## config.mk

```make
export PLATFORM = asap7
export DESIGN_NAME = sevenseg_scan_counter
export DESIGN_NICKNAME = d
export VERILOG_FILES = /design/src/rtl/sevenseg_scan_counter.sv
export SDC_FILE = /design/constraint.sdc
export NUM_CORES = 1
export LEC_CHECK = 0
export BUFFER_PORTS_ARGS = -buffer_cell BUFx2_ASAP7_75t_R
export CAP_MARGIN = 5
export CELL_PAD_IN_SITES_DETAIL_PLACEMENT = 1
export CELL_PAD_IN_SITES_GLOBAL_PLACEMENT = 2
export CORE_MARGIN = 1.5
export CORE_UTILIZATION = 33
export CORNER = BC
export DETAILED_ROUTE_END_ITERATION = 12
export PLACE_DENSITY_LB_ADDON = 0.1
export REMOVE_ABC_BUFFERS = 1
export SYNTH_ARGS = -nofsm -noshare
export SYNTH_HDL_FRONTEND = slang
export SYNTH_SLANG_ARGS = --single-unit
```

## constraint.sdc

```tcl
# times in ps, capacitances in fF
create_clock -name clk -period 380 [get_ports clk]
set_input_delay 19 -clock clk [delete_from_list [all_inputs] [get_ports clk]]
set_output_delay 19 -clock clk [all_outputs]
set_load 1 [all_outputs]
```

## src/rtl/sevenseg_scan_counter.sv

```systemverilog
// N-digit BCD up/down counter with prescaler, parallel load and wrap flag, driving a
// time-multiplexed common-anode seven-segment display with optional leading-zero blanking.
module sevenseg_scan_counter #(
  parameter int unsigned DIGITS      = 4,
  parameter int unsigned TICK_DIV    = 50_000_000,
  parameter int unsigned REFRESH_DIV = 100_000
) (
  input  logic                  clk,
  input  logic                  reset,
  input  logic                  en,
  input  logic                  up,
  input  logic                  load,
  input  logic [4*DIGITS-1:0]   load_val,
  input  logic                  blank_lz,
  output logic [4*DIGITS-1:0]   count,
  output logic                  wrap,
  output logic [DIGITS-1:0]     an,
  output logic [6:0]            cath,
  output logic                  dp
);

  localparam int unsigned PreW = (TICK_DIV > 1) ? $clog2(TICK_DIV) : 1;
  localparam int unsigned RcW  = (REFRESH_DIV > 1) ? $clog2(REFRESH_DIV) : 1;
  localparam int unsigned SelW = (DIGITS > 1) ? $clog2(DIGITS) : 1;

  localparam logic [PreW-1:0] PreMax = PreW'(TICK_DIV - 1);
  localparam logic [RcW-1:0]  RcMax  = RcW'(REFRESH_DIV - 1);
  localparam logic [SelW-1:0] SelMax = SelW'(DIGITS - 1);

  logic [PreW-1:0]     pre_q, pre_d;
  logic [RcW-1:0]      rc_q, rc_d;
  logic [SelW-1:0]     sel_q, sel_d;
  logic [4*DIGITS-1:0] count_q, count_d;
  logic                wrap_q, wrap_d;

  // Out-of-range nibbles are forced to 0 so the counter never holds a non-BCD digit.
  function automatic logic [4*DIGITS-1:0] bcd_clean(input logic [4*DIGITS-1:0] v);
    logic [4*DIGITS-1:0] r;
    r = v;
    for (int i = 0; i < int'(DIGITS); i++) begin
      if (v[4*i +: 4] > 4'd9) r[4*i +: 4] = 4'd0;
    end
    return r;
  endfunction

  // Ripple BCD increment (dir=1) or decrement (dir=0); MSB of result is the final carry/borrow.
  function automatic logic [4*DIGITS:0] bcd_step(input logic [4*DIGITS-1:0] v, input logic dir);
    logic [4*DIGITS-1:0] r;
    logic [3:0]          nib;
    logic                c;
    r = v;
    c = 1'b1;
    for (int i = 0; i < int'(DIGITS); i++) begin
      nib = v[4*i +: 4];
      if (c) begin
        if (dir) begin
          if (nib == 4'd9) begin
            nib = 4'd0;
          end else begin
            nib = nib + 4'd1;
            c   = 1'b0;
          end
        end else begin
          if (nib == 4'd0) begin
            nib = 4'd9;
          end else begin
            nib = nib - 4'd1;
            c   = 1'b0;
          end
        end
      end
      r[4*i +: 4] = nib;
    end
    return {c, r};
  endfunction

  logic               step;
  logic [4*DIGITS:0]  stepped;

  assign step    = en && (pre_q == PreMax);
  assign stepped = bcd_step(count_q, up);

  // Count path: load beats step; load also restarts the prescaler phase.
  always_comb begin
    pre_d   = pre_q;
    count_d = count_q;
    wrap_d  = 1'b0;
    if (load) begin
      count_d = bcd_clean(load_val);
      pre_d   = '0;
    end else if (en) begin
      if (step) begin
        pre_d   = '0;
        count_d = stepped[4*DIGITS-1:0];
        wrap_d  = stepped[4*DIGITS];
      end else begin
        pre_d = pre_q + PreW'(1);
      end
    end
  end

  // Scan path free-runs independently of en/load.
  always_comb begin
    rc_d  = rc_q + RcW'(1);
    sel_d = sel_q;
    if (rc_q == RcMax) begin
      rc_d  = '0;
      sel_d = (sel_q == SelMax) ? '0 : sel_q + SelW'(1);
    end
  end

  always_ff @(posedge clk) begin
    if (reset) begin
      pre_q   <= '0;
      rc_q    <= '0;
      sel_q   <= '0;
      count_q <= '0;
      wrap_q  <= 1'b0;
    end else begin
      pre_q   <= pre_d;
      rc_q    <= rc_d;
      sel_q   <= sel_d;
      count_q <= count_d;
      wrap_q  <= wrap_d;
    end
  end

  logic [3:0]        digit;
  logic [DIGITS-1:0] blank;
  logic              all_zero;
  logic              sel_blank;

  always_comb begin
    digit     = 4'd0;
    blank     = '0;
    all_zero  = 1'b1;
    sel_blank = 1'b0;
    // Walk from the most significant digit down; a digit blanks only under an all-zero prefix.
    for (int i = int'(DIGITS) - 1; i >= 1; i--) begin
      all_zero = all_zero && (count_q[4*i +: 4] == 4'd0);
      blank[i] = blank_lz && all_zero;
    end
    for (int i = 0; i < int'(DIGITS); i++) begin
      if (sel_q == SelW'(i)) begin
        digit     = count_q[4*i +: 4];
        sel_blank = blank[i];
      end
    end
  end

  always_comb begin
    an   = '1;
    cath = 7'b1111111;
    if (!sel_blank) begin
      an = ~(DIGITS'(1) << sel_q);
      case (digit)
        4'd0:    cath = 7'b1000000;
        4'd1:    cath = 7'b1111001;
        4'd2:    cath = 7'b0100100;
        4'd3:    cath = 7'b0110000;
        4'd4:    cath = 7'b0011001;
        4'd5:    cath = 7'b0010010;
        4'd6:    cath = 7'b0000010;
        4'd7:    cath = 7'b1111000;
        4'd8:    cath = 7'b0000000;
        4'd9:    cath = 7'b0010000;
        default: cath = 7'b1111111;
      endcase
    end
  end

  assign count = count_q;
  assign wrap  = wrap_q;
  assign dp    = 1'b1;

endmodule

```

After elaboration in Yosys (flattened, before gate mapping)
Memories as Yosys holds them, arrays and structs flattened.
Index checks and enable logic that the tools add are counted.
{ "totals": {"mem_bits_rw": 0, "latchBits": 0, "n_memories": 1, "output_inout_bits": 29, "mem_bits_ro": 112, "reg_bits": 62} }
{ "mem_list": {"columns": ["memory", "words", "word_bits", "rd", "rd_clocked_by_memory_dff", "wr", "line", "rtl"], "rows": [
  ["(no name shown)", 16, 7, 1, 0, 0, "156", "case (digit)"]
]} }
{ "classes": {"bitwise_logic": 4, "add_sub_neg": 11, "n_div": 0, "n_lt_le_gt_ge": 4, "mux": 47, "eq_ne": 9, "multipliers": 0, "shift": 1, "n_reduce_logical": 23} }
{ "op_table": {"columns": ["op", "count"], "rows": [
  ["4-bit two-way mux", 24],
  ["16-bit two-way mux", 3],
  ["26-bit by 1-bit adder with 26-bit output, second input constant", 1],
  ["26-bit == test, second input constant", 1],
  ["26-bit two-way mux", 1],
  ["17-bit by 1-bit adder with 17-bit output, second input constant", 1],
  ["17-bit == test, second input constant", 1],
  ["1-bit two-way mux", 17],
  ["4-bit by 1-bit adder with 4-bit output, second input constant", 4],
  ["4-bit == test, second input constant", 4],
  ["4-bit > comparator, second input constant", 4],
  ["4-bit zero test", 4],
  ["4-bit by 1-bit subtractor with 4-bit output, second input constant", 4],
  ["2-bit nonzero test", 5],
  ["3-bit AND reduction", 3],
  ["7-bit two-way mux", 1],
  ["1-bit logical AND", 6],
  ["5-bit OR reduction", 1],
  ["2-bit == test, second input constant", 2],
  ["4-bit NOT", 1],
  ["2-bit OR reduction", 2],
  ["1-bit by 2-bit left shift with 4-bit output, first input constant", 1],
  ["1-bit NOT", 3],
  ["2-bit by 1-bit adder with 2-bit output, second input constant", 1],
  ["4 further kinds", 4]
]} }

Logic depth before layout (Yosys ltp)
Gate-level depths: netlist of run 1.
{ "logic_depth": {"ltp_word": 9, "ltp_mapped": 8, "ltp_nobuf": 6} }

Least setup slack after synthesis of run 1
OpenSTA, ideal clock, no wires.
{ "synth_timing": {"path_type": "reg2reg", "startpoint": "reg rc_q[0]", "endpoint": "reg rc_q[16]", "setup_ps": 15.2, "arrival_time_ps": 243.4, "synth_period_minus_slack_ps": 258.6, "path_buffers": 1, "t_required_ps": 364.8, "setup_slack_ps": 121.4, "path_stages_with_launch": 8, "cell_sequence": "DFFHQNx1 -> OR5x1 -> BUFx3 -> OR5x1 -> OR5x1 -> OR3x2 -> OAI21x1 -> AND3x2"} }
{ "synth_via": {"elab_chain_len": 2, "elab_cells_between_ends": 3, "cone_classes": "add/sub: 1; eq/ne: 1; reduce/logical: 1"} }
{ "synth_lines": {"columns": ["element", "line", "rtl"], "rows": [
  ["from (decl)", "31", "logic [RcW-1:0] rc_q, rc_d;"],
  ["from (signal assigned)", "121", "rc_q <= rc_d;"],
  ["parallel branches: the longest is 2 deep, another holds 17-bit by 1-bit adder with 17-bit output", null, null]
]} }
Parallel ways; which one is timed is not known.
A chain may end at the register's enable or synchronous reset.

Final worst setup path of run 1
{ "layout_timing": {"startpoint": "reg sel_q[0]", "endpoint": "out cath[4]"} }
{ "layout_via": {"elab_chain_len": 7, "elab_cells_between_ends": 13, "cone_classes": "eq/ne: 3; mux: 8; reduce/logical: 1; memory: 1"} }
{ "layout_lines": {"columns": ["element", "line", "rtl"], "rows": [
  ["from (decl)", "32", "logic [SelW-1:0] sel_q, sel_d;"],
  ["from (signal assigned)", "122", "sel_q <= sel_d;"],
  ["2-bit zero test", "144", "if (sel_q == SelW'(i)) begin"],
  ["4-bit two-way mux (4 in series)", "144", null],
  ["memory read 16 x 7 bit", null, null],
  ["7-bit two-way mux (*)", "154", "if (!sel_blank) begin"],
  ["to (decl)", "18", "output logic [6:0] cath,"]
]} }
Every way passes the cells marked *; elsewhere a longest branch is shown, timed or not.

==> results of run 1 <==
[critical path: stages, from the launching register on]
cell and delay [ps]:
DFFHQNx1 83, OA211x2 44, NOR2x1 31, AOI21x1 17, OR3x1 33, OR3x1 24
BUFx2 14
[state kept, by name (all words and copies together), names as in the netlist]
register,cells
count,16
pre_q,26
rc_q,17
sel_q,2
wrap,1
[Yosys cell counts (all sizes together) (13+ instances only)]
cell type	count
DFFHQN	62
INV	44
AND3	38
OR3	38
NAND2	37
BUF	36
AND2	34
NOR2	24
OA211	24
OAI21	23
AO21	19
OR4	18
AND4	14
XNOR2	13
XOR2	13
[worst paths after layout]
kind,start,to,slack [ps],cells past startpoint
max,sel_q[0],cath[4],64,6
min,load_val[12],count[12],3,3
max reg2reg,pre_q[5],pre_q[25],105,6
min reg2reg,pre_q[11],pre_q[11],44,1
[through the flow]
step	instance area (µm²)	setup slack (ps)	hold WS (ps)	instances	util (%)
floorplan	58.77	117.5	13.73	477	-
global placement	65.26	105.5	40.33	626	35.52
detailed placement	65.26	103.2	40.38	626	35.52
CTS	67.51	61.29	0.3252	647	36.75
global route	67.58	48.80	0.02088	648	36.79
finish	67.58	63.56	3.478	648	36.79
[cells by family after synthesis]
family                     count (synthesis)
AOI/OAI and AO/OA                        105
xor gates and xnor gates                  26
adders and majority gates                  1
buffers and inverters                     80
DFF                                       62
other                                      1
and+or+nand+nor                          238
[cell type report]
class | count | area share, %
repair buffers | 56 | 6.041
flip-flops and latches | 62 | 26.75
well taps | 100 | 4.315
inverters | 44 | 2.848
tie cells | 1 | 0.06472
clock inverters | 2 | 0.2157
clock buffers | 13 | 2.460
multi-input cells | 370 | 57.30
[layer usage]
layer / routed length (µm) / global-route usage (%)
M3: 711 / 12.77
M4: 65 / 1.731
M2: 647 / 14.62
M7: 0 / 0
M6: 0 / 0
M5: 30 / 1.529
[power breakdown]
part	internal (mW)	switching [mW]	total [mW]	leakage [nW]
Combinational	0.0481	0.0458	0.0940	30.9
Clock	0.110	0.0968	0.207	1.46
Sequential	0.251	0.0128	0.264	10.2
Total	0.409	0.155	0.565	42.5
==> run metrics, run 1 <==
distinct cell type count after synthesis=39; Num CTS Buffers=9; CTS tree=done; post-synthesis xor/xnor area fraction=6.826%; fin crit share=between 80 and 90%; Resized cells post-CTS=0; Rows=50; compound-gate portion of the synthesized area=between 15 and 20%; CTS Hold Buffers Added=6; fraction of registers with async set/reset=0%; final-report max-slew violation count=0; Fin Clk Skew=approximately 3.5 ps; die height=approximately 17 µm; Synth area leader=DFFHQNx1; io pins=51; die area=277.3 µm²; Critical Path Fanout Max=21; crit path DAT=~300 ps; Filler cells=roughly 1100; Clk pin slew, worst setup/hold paths=18 ps; setup bufs post-CTS=0; Mapped Cells=513; CP Class=register to output pin; area of the multi-input gates=roughly 39 µm²; max cap viols=0; Least-Margin Pin Slew=about 120 ps; #FFs+latches synth=62; RSZ-0062 raised after global routing=no; post-DR vias/cell=7.278; Rel. slew slack=62.23%; Area growth, synth to finish=9.860%; VDD IR max=2.208 mV; minimum clock period=between 300 and 400 ps; Worst Hold Class=input pin to register; clock sink total=62; Avg WL per Cell=2.244 µm; Initial Util=approximately 33%; largest net degree at the start of global routing=25; Starting DRT DRC Count=81; layout cell share with drive strength beyond 1=about a third; setup TNS=0 ps; share of the synthesized area in the top cell type=29.39%; CTS H-tree lvls=3; Residual DRC=0; Ys Warns=1; Reg area=between 15 and 20 µm²; PD cells=8354 nW/µm²; GRT Util Overall=around 6.3%; iteration count of the initial detailed-routing pass=3; clk root buf=BUFx4; critical path required time=~360 ps; Simple-Gate Fraction of Synth Area=between 30% and 40%; fmax=3160 MHz; sequential area share after synthesis=between 20% and 30%; synthesized cell area=61.51 µm²; CTS max path bufs=2; static leakage=around 43 nW; total power=around 0.56 mW; gpl congestion=0.5406; post-detail-place hpwl=roughly 1100 µm; nets@finish=roughly 570; Final Setup Violations=0; Worst-Skew Late Latency=around 47 ps; Post-synth top flop=DFFHQNx1; Fin. Hold Viols=0; commonest non-fill, non-tap cell in the layout=DFFHQNx1; port bufs=between 40 and 50; first-pass GRT wire length=between 2000 and 2500 µm; synth top area cells=DFFHQNx1 (29%), AND3x1 (5.3%), NAND2x1 (5.3%); Adder-Cell Fraction of Synth Area=0.2133%; Avg Inst Size Synth=approximately 0.12 µm²; Total Wirelength=1454 µm; status=complete, no violations; CP Launch Type=register; total grt overflow=0; CP endpoint kind=output pin; # diodes=0; chip width=16.65 µm; vias in the first global route=4502; via count=approximately 4700; largest family of logic cells by synthesized area=simple AND/OR/NAND/NOR gates; number of routed nets with antenna violations=0; most frequent cells in the layout=DFFHQNx1 (62), BUFx2 (57), INVx1 (44); core area=183.7 µm²
(Power assumes the default switching activity.)
==> inputs of run 2 (changes only) <==
==> constraint.sdc (replaced) <==
# times in ps, capacitances in fF
create_clock -name clk -period 270 [get_ports clk]
set_input_delay 13.5 -clock clk [delete_from_list [all_inputs] [get_ports clk]]
set_output_delay 13.5 -clock clk [all_outputs]
set_load 1 [all_outputs]
==> run 2 against run 1 <==
Net effect: non-clock buffer count increased by 30; worst setup slack worse by 55 ps; clock power increased by 50%; final cell count up 4.8%; largest power group unchanged.
==> run metrics, run 2 (same netlist as run 1, synthesis figures left out) <==
Hold Path Origin=load_val[7]; Worst-Skew Late Latency=48 ps; port bufs=around 50; CP cell instances=BUFx3, AND5x1, AND5x1, AND2x2, OR3x2, OR2x2, BUFx2; CTS max path bufs=2; vias in the first global route=between 4000 and 5000; hold depth=4; clock sink total=between 60 and 70; largest net degree at the start of global routing=21; family with the most delay on the worst path=simple AND/OR/NAND/NOR gates; setup TNS=0 ps; CP Class=register to output pin; Avg WL per Cell=~2.2 µm; total power=between 0.8 and 0.9 mW; final-report max-slew violation count=0; Clk pin slew, worst setup/hold paths=19 ps; Worst Hold Class=input pin to register; Initial Util=33.48%; Fin. Hold Viols=0; # diodes=0; Hold WS=roughly 2.7 ps; M2 Wirelength=691 µm; R2R setup slack=22 ps; Num CTS Buffers=9; placed cells=between 600 and 700; layout cell share with drive strength beyond 1=between 30% and 40%; Final Setup Violations=0; post-DR vias/cell=around 7.1; CTS H-tree lvls=3; fmax=3829 MHz; Non-Filler Instances=approximately 680; iteration count of the initial detailed-routing pass=3; Total Wirelength=about 1500 µm; FF-to-FF End=rc_q[16]; PD cells=approximately 12000 nW/µm²; RSZ-0062 raised after global routing=no; CP bufs+invs=2; VDD IR max=between 4 and 5 mV; die area=277.3 µm²; Design Area, Final=approximately 71 µm²; max cap viols=0; placed inst area=between 60 and 70 µm²; die height=16.65 µm; io pins=51; via count=between 4000 and 5000; crit path DAT=about 250 ps; minimum clock period=roughly 260 ps; static leakage=between 40 and 50 nW; post-detail-place hpwl=1155 µm; CTS tree=done; first-pass GRT wire length=2385 µm; R2R Path Start=rc_q[1]; most frequent cells in the layout=BUFx2 (62), DFFHQNx1 (58), INVx1 (40); Slowest-stage cell, CP=DFFHQNx1; fin crit share=slightly below 100%; Fin Clk Skew=3.057 ps; Endpoint, Worst Hold=count[4]; Rel. slew slack=71.47%; Critical Path Fanout Max=10; clk root buf=BUFx4; Most flops, register=pre_q; commonest non-fill, non-tap cell in the layout=BUFx2; gpl congestion=0.5359; total grt overflow=0; status=complete, no violations; Reg2Reg Depth=6; GRT Util Overall=6.631%; Residual DRC=0; WL M3=731 µm; chip width=16.65 µm; CP Launch Type=register; nets@finish=between 500 and 600; critical path required time=roughly 260 ps; Area growth, synth to finish=15.07%; Starting DRT DRC Count=between 100 and 150; Least-Margin Pin Slew=between 90 and 100 ps; DR WL M4=67 µm; Rows=50; crit-path most repeated cell=AND5x1; max reg flops=26; CP endpoint kind=output pin; crit-path max cell delay=between 40 and 50 ps; core area=between 150 and 200 µm²; number of routed nets with antenna violations=0
[run 2: cell types whose count changed in the layout (fill, tap and decap cells not counted), moves of 3 or more]
cell | before | now
DFFHQNx2 | 0 | 4
BUFx2 | 57 | 62
BUFx3 | 0 | 23
INVx2 | 0 | 4
DFFHQNx1 | 62 | 58
INVx6 | 0 | 3
INVx1 | 44 | 40
[run 2: where the power goes]
part	switching (mW)	internal, mW
clock	0.164	0.147
sequential	0.0111	0.353
combinational	0.0746	0.0748
total	0.250	0.574
[run 2: worst max path at each step]
stage,cells past startpoint,to,slack (ps),startpoint
3_5_place_dp,6,rc_q[16],20,rc_q[1]
5_1_grt,9,cath[3],0.3,sel_q[0]
4_1_cts,8,cath[4],0.3,sel_q[0]
2_1_floorplan,6,pre_q[25],7,pre_q[5]
6_report,7,cath[2],9,count[14]
3_3_place_gp,6,rc_q[16],22,rc_q[1]
[run 2: metal layers]
metal / part of all wire [%] / vias up / GRT usage, %
M3: 48 / 155 / 13.12
M4: 4.4 / 34 / 1.479
M5: 2.4 / 0 / 1.919
M7: 0 / - / 0
M2: 45 / 2674 / 15.58
M6: 0 / 0 / 0
M1: - / 1947 / -
[run 2: tightest hold or removal path, stage by stage]
cell,delay (ps)
BUFx2,12
OAI21x1,5
AO32x1,17
OA21x2,16
[run 2: through the flow]
| step | setup WS (ps) | utilization [%] |
|---|---|---|
| finish | 8.824 | 38.53 |
| global route | 0.3261 | 38.53 |
| CTS | 0.3172 | 38.37 |
| detailed placement | 20.45 | 36.56 |
| global placement | 22.15 | 36.56 |
| floorplan | 7.468 | - |
[run 2: cell type report]
cell class	instances	area, µm²
Sequential cell	62	18.14
Multi-Input combinational cell	370	38.86
Inverter	44	1.983
Clock buffer	10	1.356
Fill cell	1149	112.9
Timing Repair Buffer	86	6.678
Clock inverter	6	0.8165
Tap cell	100	2.916
Tie cell	1	0.04374
[run 2: repair_timing]
item / CTS / global route
setup buffers: 2 / 1
endpoints found under the setup margin: 6 / 6
gates resized for setup: 5 / 6
endpoints found under the hold margin: 12 / 1
hold buffers: 12 / 1
==> inputs of run 3 (changes only) <==
--- a/config.mk
+++ b/config.mk
@@ -10,7 +10,7 @@
 export CELL_PAD_IN_SITES_DETAIL_PLACEMENT = 1
 export CELL_PAD_IN_SITES_GLOBAL_PLACEMENT = 2
 export CORE_MARGIN = 1.5
-export CORE_UTILIZATION = 33
+export CORE_UTILIZATION = 35
 export CORNER = BC
 export DETAILED_ROUTE_END_ITERATION = 12
 export PLACE_DENSITY_LB_ADDON = 0.1
==> run 3 against run 2 <==
Net effect: critical path depth unchanged; global-route usage rose by 0.23 points; worst setup slack gained 2.9 ps; critical path type unchanged; core utilization up 2.4 points; register-to-register slack barely moved; clock skew rose by 0.057 ps.
==> run metrics, run 3 (same netlist as run 1, synthesis figures left out) <==
clk root buf=BUFx4; vias in the first global route=roughly 4700; clock sink total=62; Area growth, synth to finish=14.03%; critical path required time=around 260 ps; post-DR vias/cell=7.205; Initial Util=between 30% and 40%; Residual DRC=0; first-pass GRT wire length=2374 µm; Clk pin slew, worst setup/hold paths=between 10 and 15 ps; total grt overflow=0; iteration count of the initial detailed-routing pass=3; die height=roughly 16 µm; layout cell share with drive strength beyond 1=38.73%; CP bufs+invs=2; setup TNS=0 ps; Worst Hold Class=input pin to register; Sw Share=28.26%; clock share of power=around 31%; Total Wirelength=1508 µm; CP Class=register to output pin; family with the most delay on the worst path=simple AND/OR/NAND/NOR gates; Reg2Reg Depth=6; minimum clock period=around 260 ps; # diodes=0; CTS tree=done; Non-Filler Instances=677; Rel. slew slack=between 60% and 70%; Fin. Hold Viols=0; final-report max-slew violation count=0; core area=around 170 µm²; CTS H-tree lvls=3; post-detail-place hpwl=approximately 1100 µm; RSZ-0062 raised after global routing=no; via count=just under 5000; crit path DAT=approximately 240 ps; PD cells=10690 nW/µm²; Int Pwr=about 0.54 mW; fin util=slightly above 40%; CP Capture Point=cath[4]; Num CTS Buffers=9; Starting DRT DRC Count=120; Flop pwr share=between 40 and 50%; Least-Margin Pin Slew=between 100 and 150 ps; static leakage=approximately 46 nW; chip width=between 15 and 20 µm; combinational share of power=20.0%; CTS max path bufs=2; fmax=roughly 3900 MHz; number of routed nets with antenna violations=0; CP Launch Type=register; Net Sw Power=0.2118 mW; Worst-Skew Late Latency=around 46 ps; port bufs=slightly below 50; die area=between 200 and 300 µm²; Design Area, Final=70.14 µm²; placed inst area=67.21 µm²; Rows=48; FF-to-FF End=rc_q[16]; gpl congestion=approximately 0.55; max cap viols=0; fin crit share=95.64%; Critical Path Fanout Max=8; commonest non-fill, non-tap cell in the layout=BUFx2; Most flops, register=pre_q; Filler cells=1137; R2R Path Start=rc_q[1]; max reg flops=26; largest net degree at the start of global routing=24; Slowest-stage cell, CP=DFFHQNx2; Critical Path Stages=7; most frequent cells in the layout=BUFx2 (63), DFFHQNx1 (59), INVx1 (41); CP cell instances=INVx1, OA211x2, NOR2x1, AOI21x1, OR3x2, OR3x1, BUFx2; Fin Clk Skew=slightly above 3 ps; nets@finish=600; Final Setup Violations=0; Avg WL per Cell=2.227 µm; status=complete, no violations; R2R setup slack=between 20 and 25 ps; crit-path max cell delay=53 ps; VDD IR max=3.083 mV; placed cells=about 650; io pins=just over 50; GRT Util Overall=about 6.9%; Hold WS=2.691 ps; CP endpoint kind=output pin; Critical path origin=count[13]
==> run 3: cell count changes in the layout (fill, tap and decap cells not counted), sizes merged <==
cell	before	now
BUF	96	103
INV	49	45
CKINVDC	1	0
==> run 3: what timing repair did <==
item | CTS | global route
gates cloned | 0 | 0
setup endpoints to repair | 6 | 6
hold buffers | 12 | 0
resized for setup | 2 | 6
setup buffers | 1 | 5
hold endpoints to repair | 10 | 0
==> run 3: final cells by class <==
class | instances | area (µm²) | area share (%)
Tap cell | 96 | 2.799 | 3.991
Clock inverter | 1 | 0.07290 | 0.1039
Clock buffer | 13 | 1.298 | 1.850
Inverter | 44 | 1.968 | 2.806
Tie cell | 1 | 0.04374 | 0.06236
Sequential cell | 62 | 18.12 | 25.84
Timing Repair Buffer | 90 | 7.042 | 10.04
Multi-Input combinational cell | 370 | 38.80 | 55.31
==> run 3: layer usage <==
layer	share of wire, %	track usage (%)	wire [µm]
M7	0	0	0
M6	0	0	0
M5	2.1	1.640	32
M4	5.3	1.912	80
M3	48	13.81	727
M2	44	15.79	668
==> run 3: worst register-to-register path: stages, from the launching register on <==
cell and delay (ps):
DFFHQNx1 47, OR5x1 39, OR5x1 43, OR5x1 46
OR3x2 34, OAI21x1 11, AND3x2 21
==> run 3: per-stage QoR <==
| step | power, mW | setup slack (ps) |
|---|---|---|
| after CTS | 0.7525 | 0.8047 |
| after floorplan | 0.4756 | 7.468 |
| final | 0.7496 | 11.77 |
| after detailed placement | 0.5209 | 20.31 |
| after global placement | 0.5203 | 22.10 |
| after global routing | 0.7716 | 0.2701 |
==> run 3: how the worst min path moves through the flow <==
stage                startpoint  depth (start not counted)  slack [ps]        to
global route        load_val[1]                          4         0.9  count[3]
floorplan                 reset                          1           8  count[3]
CTS                 load_val[1]                          4        0.01  count[3]
detailed placement           en                          2          35  pre_q[0]
finish              load_val[1]                          4           3  count[3]
global placement             en                          2          35  pre_q[0]
==> run 3: power groups by stage <==
stage | Clock (mW) | Sequential, mW | Combinational (mW)
finish | 0.235 | 0.365 | 0.150
global route | 0.249 | 0.365 | 0.157
CTS | 0.239 | 0.365 | 0.148
detailed placement | 0 | 0.377 | 0.144
global placement | 0 | 0.377 | 0.144
floorplan | 0 | 0.381 | 0.0949
